--- src/rtl/mem_access_stage.sv ---
// Memory-access pipeline stage: issues one load/store per instruction on a req/ready port and aligns load data.
// Optional wait-state abort path is compiled in with MEM_ACCESS_TIMEOUT_EN.
module mem_access_stage #(
  parameter int WAIT_LIMIT = 16
) (
  input  logic        clk,
  input  logic        rst,
  input  logic        in_valid,
  input  logic [31:0] alu_result,
  input  logic [31:0] store_data,
  input  logic [2:0]  funct3,
  input  logic        mem_read,
  input  logic        mem_write,
  output logic        dmem_req,
  output logic        dmem_we,
  output logic [31:0] dmem_addr,
  output logic [31:0] dmem_wdata,
  output logic [3:0]  dmem_wmask,
  input  logic [31:0] dmem_rdata,
  input  logic        dmem_ready,
  output logic        stall,
  output logic [31:0] mem_result,
  output logic        out_valid,
  output logic        misaligned,
  output logic        timeout
);

  localparam logic [0:0] IDLE = 1'b0;
  localparam logic [0:0] WAIT = 1'b1;

  logic [0:0]  state_q, state_d;
  logic        dmem_req_q, dmem_req_d;
  logic        dmem_we_q, dmem_we_d;
  logic [31:0] dmem_addr_q, dmem_addr_d;
  logic [31:0] dmem_wdata_q, dmem_wdata_d;
  logic [3:0]  dmem_wmask_q, dmem_wmask_d;
  logic [31:0] mem_result_q, mem_result_d;
  logic        out_valid_q, out_valid_d;
  logic        misaligned_q, misaligned_d;
  logic [1:0]  addr_lo_q, addr_lo_d;
  logic [2:0]  funct3_q, funct3_d;
  logic        is_load_q, is_load_d;

  logic        is_mem, ld_bad, st_bad, half_bad, word_bad, fault, access;
  logic        abort;
  logic [31:0] rd_shift, load_data;
  logic [3:0]  st_mask;
  logic [31:0] st_data;

  // Decode: anything that cannot be issued as a single aligned access is a fault.
  always_comb begin
    is_mem   = mem_read | mem_write;
    ld_bad   = (funct3 == 3'd3) | (funct3 == 3'd6) | (funct3 == 3'd7);
    st_bad   = funct3 > 3'd2;
    half_bad = (funct3[1:0] == 2'b01) & alu_result[0];
    word_bad = (funct3[1:0] == 2'b10) & (alu_result[1:0] != 2'b00);
    fault    = is_mem & ((mem_read & mem_write) | (mem_read & ld_bad) |
                         (mem_write & st_bad) | half_bad | word_bad);
    access   = is_mem & ~fault;
  end

  always_comb begin
    st_mask = 4'b1111;
    st_data = store_data;
    case (funct3[1:0])
      2'b00: begin
        st_mask = 4'b0001 << alu_result[1:0];
        st_data = {4{store_data[7:0]}};
      end
      2'b01: begin
        st_mask = alu_result[1] ? 4'b1100 : 4'b0011;
        st_data = {2{store_data[15:0]}};
      end
      default: ;
    endcase
  end

  // Load alignment uses the byte offset captured at issue time.
  always_comb begin
    rd_shift  = dmem_rdata >> {addr_lo_q, 3'b000};
    load_data = rd_shift;
    case (funct3_q)
      3'd0:    load_data = {{24{rd_shift[7]}}, rd_shift[7:0]};
      3'd1:    load_data = {{16{rd_shift[15]}}, rd_shift[15:0]};
      3'd4:    load_data = {24'd0, rd_shift[7:0]};
      3'd5:    load_data = {16'd0, rd_shift[15:0]};
      default: load_data = dmem_rdata;
    endcase
  end

`ifdef MEM_ACCESS_TIMEOUT_EN
  localparam int CW = $clog2(WAIT_LIMIT + 1);
  logic [CW-1:0] cnt_q, cnt_d;
  logic          timeout_q, timeout_d;

  // Abort on the edge that would complete the WAIT_LIMIT-th empty wait cycle.
  assign abort = (state_q == WAIT) & ~dmem_ready & (cnt_q == CW'(WAIT_LIMIT - 1));

  always_comb begin
    cnt_d     = cnt_q;
    timeout_d = abort;
    if (state_q == IDLE) cnt_d = '0;
    else if (~dmem_ready) cnt_d = cnt_q + 1'b1;
  end

  always_ff @(posedge clk) begin
    if (!rst) begin
      cnt_q     <= '0;
      timeout_q <= 1'b0;
    end else begin
      cnt_q     <= cnt_d;
      timeout_q <= timeout_d;
    end
  end

  assign timeout = timeout_q;
`else
  logic unused_wait_limit;
  assign unused_wait_limit = ^WAIT_LIMIT;
  assign abort   = 1'b0;
  assign timeout = 1'b0;
`endif

  always_comb begin
    state_d      = state_q;
    dmem_req_d   = dmem_req_q;
    dmem_we_d    = dmem_we_q;
    dmem_addr_d  = dmem_addr_q;
    dmem_wdata_d = dmem_wdata_q;
    dmem_wmask_d = dmem_wmask_q;
    mem_result_d = mem_result_q;
    out_valid_d  = 1'b0;
    misaligned_d = 1'b0;
    addr_lo_d    = addr_lo_q;
    funct3_d     = funct3_q;
    is_load_d    = is_load_q;
    case (state_q)
      IDLE: begin
        if (in_valid) begin
          if (access) begin
            state_d      = WAIT;
            dmem_req_d   = 1'b1;
            dmem_we_d    = mem_write;
            dmem_addr_d  = {alu_result[31:2], 2'b00};
            dmem_wdata_d = st_data;
            dmem_wmask_d = mem_write ? st_mask : 4'b0000;
            addr_lo_d    = alu_result[1:0];
            funct3_d     = funct3;
            is_load_d    = mem_read;
          end else begin
            out_valid_d  = 1'b1;
            misaligned_d = fault;
            mem_result_d = alu_result;
          end
        end
      end
      default: begin
        if (dmem_ready) begin
          state_d      = IDLE;
          dmem_req_d   = 1'b0;
          out_valid_d  = 1'b1;
          mem_result_d = is_load_q ? load_data : alu_result;
        end else if (abort) begin
          state_d      = IDLE;
          dmem_req_d   = 1'b0;
          out_valid_d  = 1'b1;
          mem_result_d = 32'd0;
        end
      end
    endcase
  end

  always_ff @(posedge clk) begin
    if (!rst) begin
      state_q      <= IDLE;
      dmem_req_q   <= 1'b0;
      dmem_we_q    <= 1'b0;
      dmem_addr_q  <= 32'd0;
      dmem_wdata_q <= 32'd0;
      dmem_wmask_q <= 4'd0;
      mem_result_q <= 32'd0;
      out_valid_q  <= 1'b0;
      misaligned_q <= 1'b0;
      addr_lo_q    <= 2'd0;
      funct3_q     <= 3'd0;
      is_load_q    <= 1'b0;
    end else begin
      state_q      <= state_d;
      dmem_req_q   <= dmem_req_d;
      dmem_we_q    <= dmem_we_d;
      dmem_addr_q  <= dmem_addr_d;
      dmem_wdata_q <= dmem_wdata_d;
      dmem_wmask_q <= dmem_wmask_d;
      mem_result_q <= mem_result_d;
      out_valid_q  <= out_valid_d;
      misaligned_q <= misaligned_d;
      addr_lo_q    <= addr_lo_d;
      funct3_q     <= funct3_d;
      is_load_q    <= is_load_d;
    end
  end

  assign stall = rst & (((state_q == IDLE) & in_valid & access) |
                        ((state_q == WAIT) & ~dmem_ready & ~abort));

  assign dmem_req   = dmem_req_q;
  assign dmem_we    = dmem_we_q;
  assign dmem_addr  = dmem_addr_q;
  assign dmem_wdata = dmem_wdata_q;
  assign dmem_wmask = dmem_wmask_q;
  assign mem_result = mem_result_q;
  assign out_valid  = out_valid_q;
  assign misaligned = misaligned_q;

endmodule

--- config.mk ---
export PLATFORM = asap7
export DESIGN_NAME = mem_access_stage
export DESIGN_NICKNAME = d
export VERILOG_FILES = /design/src/rtl/mem_access_stage.sv
export SDC_FILE = /design/constraint.sdc
export NUM_CORES = 1
export LEC_CHECK = 0
export ABC_AREA = 1
export BUFFER_PORTS_ARGS = -buffer_cell BUFx2_ASAP7_75t_R
export CORE_MARGIN = 2
export CORE_UTILIZATION = 39
export CORNER = TC
export DETAILED_ROUTE_END_ITERATION = 16
export GPL_ROUTABILITY_DRIVEN = 1
export GPL_TIMING_DRIVEN = 0
export HOLD_SLACK_MARGIN = 15.0
export SYNTH_ARGS = -nofsm -noshare
export SYNTH_HDL_FRONTEND = slang
export SYNTH_SLANG_ARGS = --single-unit
--- constraint.sdc ---
# times in ps, capacitances in fF
create_clock -name clk -period 430 [get_ports clk]
set_input_delay 86 -clock clk [delete_from_list [all_inputs] [get_ports clk]]
set_output_delay 86 -clock clk [all_outputs]
set_load 2 [all_outputs]
==> results of run 1 <==
cell usage in the layout, fill, tap and decap left out, drive strengths merged, types with 3 or more instances in the layout:
master	instances
AND3	8
AOI21	61
BUF	275
TIELO	3
AO21	29
INV	150
AND2	114
DFFHQN	109
NAND3	7
OA21	26
NOR2	148
OAI21	125
OAI22	13
NAND2	21
AO221	8
worst paths after layout:
check                        end          start
hold reg to reg         dmem_req       dmem_req
hold / removal       funct3_q[0]      funct3[0]
setup / recovery           stall  alu_result[0]
setup reg to reg  mem_result[28]   addr_lo_q[0]
layout make-up:
class | count | share of cell area
multi-input cells | 563 | 0.482
flip-flops and latches | 109 | 0.252
repair buffers | 204 | 0.118
plain buffers | 61 | 0.0530
inverters | 145 | 0.0511
well taps | 120 | 0.0278
clock buffers | 10 | 0.00788
clock inverters | 6 | 0.00695
tie cells | 3 | 0.00104
tightest hold or removal path: cells and delay by family:
family	cells	cell delay, ps
buffers and inverters	1	15
AOI/OAI and AO/OA	1	12
and+or+nand+nor	1	9
power by group through the flow:
stage | clock [mW] | combinational (mW) | sequential (mW)
floorplan | 0 | 0.218 | 0.356
global placement | 0 | 0.288 | 0.358
detailed placement | 0 | 0.289 | 0.358
CTS | 0.170 | 0.290 | 0.344
global route | 0.178 | 0.301 | 0.346
finish | 0.165 | 0.286 | 0.344
cells in the mapped netlist, drive strengths merged:
cell	n	share of area
OAI22	13	0.018
DFFHQN	109	0.30
AND4	1	0.00097
AO21	29	0.024
OA21	26	0.025
AO221	8	0.011
NAND2	21	0.018
NOR2	148	0.16
AND3	8	0.0066
OR3	1	0.00083
INV	145	0.061
OAI21	125	0.14
NAND3	7	0.011
TIELO	1	0.00041
AND2	114	0.095
AOI211	1	0.0017
AOI21	61	0.067
BUF	61	0.063
per-stage QoR:
step	area [µm²]	power, mW	hold slack [ps]	instances
global placement	124	0.646	66.5	1205
CTS	126	0.804	32.0	1221
finish	126	0.795	34.8	1221
detailed placement	124	0.646	67.2	1205
floorplan	106	0.574	64.7	881
global route	126	0.824	31.1	1221
state kept, by name, indices dropped and copies added, names as in the netlist:
name / count
state_q: 1
misaligned: 1
dmem_addr: 30
funct3_q: 3
dmem_wdata: 32
dmem_we: 1
mem_result: 32
dmem_req: 1
dmem_wmask: 4
is_load_q: 1
out_valid: 1
addr_lo_q: 2
logic make-up (layout without fill, tap and decap cells):
family / count (synthesis) / after routing
AO/OA/AOI/OAI: 263 / 263
AND/OR/NAND/NOR: 300 / 300
other: 1 / 3
buffers and inverters: 206 / 426
flip-flops: 109 / 109
metal layers:
metal	up-vias	wire length, µm
M1	3175	-
M2	4094	1100
M3	384	1260
M4	113	329
M5	2	151
M6	0	0
M7	-	0
==> impl_metrics.json, run 1 <==
{
  "grt_max_degree": 20,
  "slew_viol_final": 0,
  "grt_use_m3": 0.158,
  "setup.worst_path.end_class": "primary output",
  "total_leakage_power_nw": 109,
  "cts_setup_buffers": 0,
  "cts_buffer_depth": 2,
  "grt_use_m2": 0.174,
  "synth_adder_area_share": 0,
  "clockRootBuffer": "BUFx4",
  "pwr-share-comb": 0.359,
  "cts_sinks": 109,
  "area_growth_pct": 19.3,
  "switchingPower_mw": 0.288,
  "cp_slowest_cell": "BUFx3",
  "reg2reg_setup_slack_ps": 131,
  "cts_resized": 0,
  "multi_input_area_um2": 60.6,
  "core_um2": 265,
  "ys_seq_area_frac": 0.301,
  "detail-route-antenna-nets": 0,
  "io_pins": 211,
  "cts_tree": "built",
  "seqPwrFrac": 0.433,
  "drive_gt1_frac": 0.443,
  "fin_crit_sh": 0.940,
  "synth_xor_area_frac": 0,
  "place_hpwl_um": 2430,
  "gr-total-overflow": 0,
  "drc": 0,
  "finalWorstSetupSlack_ps": 25.7,
  "die_area_um2": 418,
  "nets": 1201,
  "yosys.area_share.simple": 0.289,
  "rsz0062_at_grt": "false",
  "cts_htree_levels": 3,
  "reg2reg_depth": 9,
  "hold_viol_final": 0,
  "crit_buf_inv": 4,
  "diodes": 0,
  "port_buffers": 204,
  "synth_compound_area_frac": 0.285,
  "synth_area_per_cell_um2": 0.120,
  "cp.required_ps": 344,
  "tightest_slew_ps": 110,
  "wl_per_cell_um": 2.33,
  "worst_ep_arrival_time_ps": 318,
  "ctsHoldBuffers": 0,
  "finalSetupTns_ps": 0,
  "gp_congestion": 0.571,
  "synth_comb_area_leader": "simple AND/OR/NAND/NOR gates",
  "final_core_util": 0.475,
  "worst-path-stages": 9,
  "path_class": "primary input to primary output",
  "first_global_vias": 7499,
  "vias_per_cell": 6.36,
  "grt_pass1_wl_um": 4250,
  "dp_slack_ps": 24.4,
  "rows": 60,
  "max_stage_delay_ps": 42,
  "seq_area_um2": 31.8,
  "outcome": "completed",
  "powerDensity_nw_per_um2": 6320,
  "swShare": 0.362,
  "whs_path_depth": 3,
  "dr.first_iter.drc_count": 96,
  "grt_util_m4": 0.0453,
  "netlist_instances": 879,
  "initial_core_util": 0.398,
  "syn-cell-area_um2": 106,
  "max_freq_ghz": 2.47,
  "cp_top_family": "buffers and inverters",
  "finClkSkew_ps": 6.07,
  "p_clk_frac": 0.208,
  "post-route-min-period_ps": 404,
  "cap_violations": 0,
  "fp.dieH_um": 20.5,
  "grt_use_total": 0.0822,
  "setup_viol": 0,
  "yosys_warnings": 1,
  "max_slew_margin": 0.657,
  "vias": 7768,
  "critPathLaunchType": "primary input",
  "peakVddDrop_mv": 2.16,
  "first_pass_iters": 3,
  "ys_ff_latch": 109,
  "synth_cell_types": 29,
  "clk_pin_slew_ps": 34,
  "hold_path_class": "primary input to register",
  "crit_chain": "BUFx2, INVx1, OAI21x1, AOI21x1, AND2x4, NAND2x2, BUFx3, AOI21x1, BUFx2",
  "crit_path_max_fanout": 10,
  "cts_buffers": 9,
  "fillers": 1591,
  "die_width_um": 20.5,
  "grt.busiest_layer": "M2",
  "intPower_mw": 0.507,
  "wl_um": 2840,
  "worstSkewPairLatency_ps": 70
}
No activity file was read; power rests on OpenSTA's default activity.
==> inputs of run 2 (changes only) <==
--- a/config.mk
+++ b/config.mk
@@ -6,11 +6,11 @@
 export NUM_CORES = 1
 export LEC_CHECK = 0
 export ABC_AREA = 1
-export BUFFER_PORTS_ARGS = -buffer_cell BUFx2_ASAP7_75t_R
 export CORE_MARGIN = 2
 export CORE_UTILIZATION = 39
 export CORNER = TC
 export DETAILED_ROUTE_END_ITERATION = 16
+export DONT_BUFFER_PORTS = 1
 export GPL_ROUTABILITY_DRIVEN = 1
 export GPL_TIMING_DRIVEN = 0
 export HOLD_SLACK_MARGIN = 15.0
==> run 2 against run 1 <==
Compared with the run above: total power fell by 2.0%; via count is 6.4% lower; first-iteration DRC count decreased by 20%; register-to-register slack hardly changed; hold slack worse by 13 ps; flip-flop and latch count unchanged; worst setup slack better by 33 ps; design area decreased by 9.4%; wire length grew 2.0%; fmax is 8.9% higher; cell count shrank 13%; clock power rose by 14%; critical endpoint unchanged.
==> impl_metrics.json, run 2 (synthesis gave the netlist of run 1 again) <==
{
  "cp_slowest_cell": "BUFx3",
  "critPathLaunchType": "primary input",
  "gr-total-overflow": 0,
  "max_slew_margin": 0.658,
  "worstSkewPairLatency_ps": 71,
  "grt_use_total": 0.0822,
  "max_stage_delay_ps": 42,
  "dpl_cell_area_um2": 109,
  "nets": 1037,
  "first_global_vias": 6837,
  "drive_gt1_frac": 0.346,
  "seq_area_um2": 31.8,
  "cts_htree_levels": 3,
  "fp.dieH_um": 20.5,
  "clk_pin_slew_ps": 33,
  "grt_pass1_wl_um": 4140,
  "crit_path_max_fanout": 10,
  "gp_congestion": 0.579,
  "tightest_slew_ps": 109,
  "cts_setup_buffers": 0,
  "cts_tree": "built",
  "setup.worst_path.end_class": "primary output",
  "fin_crit_sh": 0.864,
  "first_pass_iters": 4,
  "post-route-min-period_ps": 371,
  "layout_common_cells": "141 x INVx1, 125 x OAI21x1, 113 x AND2x2",
  "port_buffers": 0,
  "cap_violations": 0,
  "core_um2": 265,
  "hold_viol_final": 0,
  "diodes": 0,
  "clockRootBuffer": "BUFx4",
  "final_cell_area_um2": 114,
  "finClkSkew_ps": 5.94,
  "place_hpwl_um": 2390,
  "cts_resized": 0,
  "cts_sinks": 109,
  "cts_buffer_depth": 2,
  "dr.first_iter.drc_count": 77,
  "io_pins": 211,
  "outcome": "completed",
  "hold_path_class": "primary input to register",
  "cp.required_ps": 344,
  "worst_ep_arrival_time_ps": 285,
  "path_class": "primary input to primary output",
  "ctsHoldBuffers": 32,
  "dp_slack_ps": 56.1,
  "rows": 60,
  "vias": 7267,
  "powerDensity_nw_per_um2": 6830,
  "drc": 0,
  "area_growth_pct": 8.08,
  "max_freq_ghz": 2.69,
  "detail-route-antenna-nets": 0,
  "peakVddDrop_mv": 2.45,
  "final_common_cell": "INVx1",
  "wl_per_cell_um": 2.74,
  "finalSetupTns_ps": 0,
  "die_area_um2": 418,
  "vias_per_cell": 6.88,
  "die_width_um": 20.5,
  "wl_um": 2900,
  "total_leakage_power_nw": 94.6,
  "crit_chain": "BUFx3, NOR2x1, OAI21x1, AOI21x1, AND2x4, NAND2x2, BUFx3, AOI21x1",
  "fillers": 1421,
  "setup_viol": 0,
  "finalWorstSetupSlack_ps": 58.6,
  "multi_input_area_um2": 60.6,
  "slew_viol_final": 0,
  "initial_core_util": 0.398,
  "rsz0062_at_grt": "false",
  "cts_buffers": 9,
  "grt_max_degree": 20
}
==> run 2: cell count changes in the layout (fill, tap and decap cells not counted), sizes merged <==
cell	change
BUF	-163
CKINVDC	-1
==> run 2: where the power goes <==
group          switching, mW  leakage, nW  internal [mW]
Clock                  0.115         2.65         0.0723
Combinational          0.148         67.5         0.0999
Sequential            0.0124         24.4          0.332
==> run 2: final cells by class <==
class | instances | area share
Multi-Input combinational cell | 563 | 0.531
Sequential cell | 109 | 0.279
Buffer | 61 | 0.0585
Inverter | 145 | 0.0564
Tap cell | 120 | 0.0307
Timing Repair Buffer | 40 | 0.0256
Clock buffer | 11 | 0.0125
Clock inverter | 5 | 0.00524
Tie cell | 3 | 0.00115
==> run 2: per-stage QoR <==
step                total power [mW]  hold slack (ps)   util  cells
floorplan                      0.574             64.7      -    881
global placement               0.599             66.6  0.412   1001
detailed placement             0.600             67.3  0.412   1001
CTS                            0.785             15.0  0.428   1049
global route                   0.806             16.9  0.430   1057
finish                         0.779             21.9  0.430   1057
==> run 2: path summary, 6_finish.rpt <==
check	start	slack [ps]	cells past startpoint	end
max reg2reg	addr_lo_q[0]	132	9	mem_result[30]
max	mem_write	59	8	stall
min	alu_result[25]	22	2	dmem_addr[25]
min reg2reg	dmem_req	67	2	dmem_req
==> run 2: per-layer routing <==
| layer | track usage | vias to the layer above | routed length [µm] | share of wire |
|---|---|---|---|---|
| M4 | 0.0501 | 129 | 383 | 0.13 |
| M6 | 0 | 0 | 0 | 0 |
| M5 | 0.0369 | 2 | 211 | 0.073 |
| M2 | 0.172 | 3838 | 1090 | 0.37 |
| M3 | 0.148 | 451 | 1220 | 0.42 |
| M7 | 0 | - | 0 | 0 |
| M1 | - | 2847 | - | - |
==> run 2: critical path, delay by kind of cell <==
family                 cells  cell delay [ps]
AO/OA/AOI/OAI              3               55
buffers and inverters      2               62
AND/OR/NAND/NOR            3               77
==> inputs of run 3 (changes only) <==
--- a/config.mk
+++ b/config.mk
@@ -6,9 +6,11 @@
 export NUM_CORES = 1
 export LEC_CHECK = 0
 export ABC_AREA = 1
+export CORE_ASPECT_RATIO = 0.5
 export CORE_MARGIN = 2
 export CORE_UTILIZATION = 39
 export CORNER = TC
+export CTS_BUF_LIST = BUFx4_ASAP7_75t_R
 export DETAILED_ROUTE_END_ITERATION = 16
 export DONT_BUFFER_PORTS = 1
 export GPL_ROUTABILITY_DRIVEN = 1
==> run 3 against run 2 <==
Compared with the run above: utilization down 0.18 points; design area down 1.3%; total power down 4.5%; non-clock buffer count up 2; clock power down 19%; largest power group unchanged.
==> impl_metrics.json, run 3 (synthesis gave the netlist of run 1 again) <==
{
  "crit_chain": "AND2x2, NAND2x2, BUFx3, AOI21x1",
  "hold_path_class": "primary input to register",
  "max_stage_delay_ps": 63,
  "first_global_vias": 7171,
  "post-route-min-period_ps": 374,
  "final_cell_area_um2": 113,
  "final_cells": 1022,
  "vias": 7451,
  "io_pins": 211,
  "max_slew_margin": 0.664,
  "powerDensity_nw_per_um2": 6610,
  "gp_congestion": 0.564,
  "cap_violations": 0,
  "diodes": 0,
  "area_growth_pct": 6.66,
  "placed_cells": 965,
  "drc": 0,
  "dr.first_iter.drc_count": 73,
  "cts_buffers": 9,
  "path_class": "register to primary output",
  "die_width_um": 27.3,
  "reg2reg_setup_slack_ps": 127,
  "nets": 1039,
  "cp_top_family": "simple AND/OR/NAND/NOR gates",
  "total_leakage_power_nw": 93.8,
  "outcome": "completed",
  "fin_crit_sh": 0.870,
  "max_freq_ghz": 2.67,
  "slew_viol_final": 0,
  "cp-startpoint": "state_q",
  "finalWorstSetupSlack_ps": 55.8,
  "grt_util_m4": 0.0395,
  "cts_htree_levels": 3,
  "cts_resized": 0,
  "dpl_cell_area_um2": 108,
  "tightest_slew_ps": 108,
  "port_buffers": 0,
  "final_common_cell": "INVx1",
  "peakVddDrop_mv": 2.16,
  "cp.required_ps": 344,
  "cts_sinks": 109,
  "wl_m4_um": 249,
  "dp_slack_ps": 55.8,
  "layout_common_cells": "141 x INVx1, 125 x OAI21x1, 113 x AND2x2",
  "final_core_util": 0.429,
  "reg2reg_from": "addr_lo_q[0]",
  "vias_per_cell": 7.29,
  "gr-total-overflow": 0,
  "worst_ep_arrival_time_ps": 288,
  "critPathLaunchType": "register",
  "rows": 42,
  "hold_viol_final": 0,
  "power_mw": 0.744,
  "place_hpwl_um": 2400,
  "grt_use_m3": 0.162,
  "wl_per_cell_um": 2.88,
  "rsz0062_at_grt": "false",
  "hold_start": "dmem_ready",
  "initial_core_util": 0.402,
  "crit_buf_inv": 1,
  "first_pass_iters": 4,
  "finClkSkew_ps": 3.81,
  "grt.busiest_layer": "M3",
  "hold_slack_ps": 23.4,
  "fp.dieH_um": 15.6,
  "m3_length_um": 1330,
  "cp_slowest_cell": "DFFHQNx1",
  "worstSkewPairLatency_ps": 71,
  "cts_setup_buffers": 0,
  "grt_pass1_wl_um": 4320,
  "ctsHoldBuffers": 42,
  "crit_path_max_fanout": 10,
  "setup.worst_path.end_class": "primary output",
  "grt_max_degree": 18,
  "core_um2": 263,
  "wl_um": 2950,
  "die_area_um2": 426,
  "finalSetupTns_ps": 0,
  "clockRootBuffer": "BUFx4",
  "drive_gt1_frac": 0.346,
  "clk_pin_slew_ps": 30,
  "detail-route-antenna-nets": 0,
  "grt_use_m2": 0.156,
  "grt_use_total": 0.0840,
  "setup_viol": 0,
  "cts_tree": "built",
  "m2Wirelength_um": 993,
  "cts_buffer_depth": 2
}
==> run 3: cell count changes in the layout (fill, tap and decap cells not counted), sizes merged <==
cell,previous run,this run
INV,150,151
==> run 3: power breakdown <==
part	total [mW]	internal, mW	switching (mW)	leakage, nW
clock	0.152	0.0448	0.107	1.66
sequential	0.345	0.332	0.0124	24.4
combinational	0.248	0.100	0.148	67.7
total	0.744	0.477	0.267	93.8
==> run 3: metal layers <==
layer	vias to the layer above	part of all wire
M7	-	0
M6	0	0
M5	4	0.13
M4	237	0.085
M3	427	0.45
M2	3933	0.34
M1	2850	-
==> run 3: final timing paths <==
kind                    end  cells after the start
max reg2reg  mem_result[24]                      9
min reg2reg        dmem_req                      2
min                dmem_req                      2
max                   stall                      4
==> run 3: cell type report <==
cell class / instances / area [µm²]
Tie cell: 3 / 0.131
Clock buffer: 9 / 0.919
Sequential cell: 109 / 31.8
Inverter: 145 / 6.43
Clock inverter: 6 / 0.510
Timing Repair Buffer: 42 / 3.06
Multi-Input combinational cell: 563 / 60.6
Fill cell: 1392 / 150
Buffer: 61 / 6.68
Tap cell: 84 / 2.45
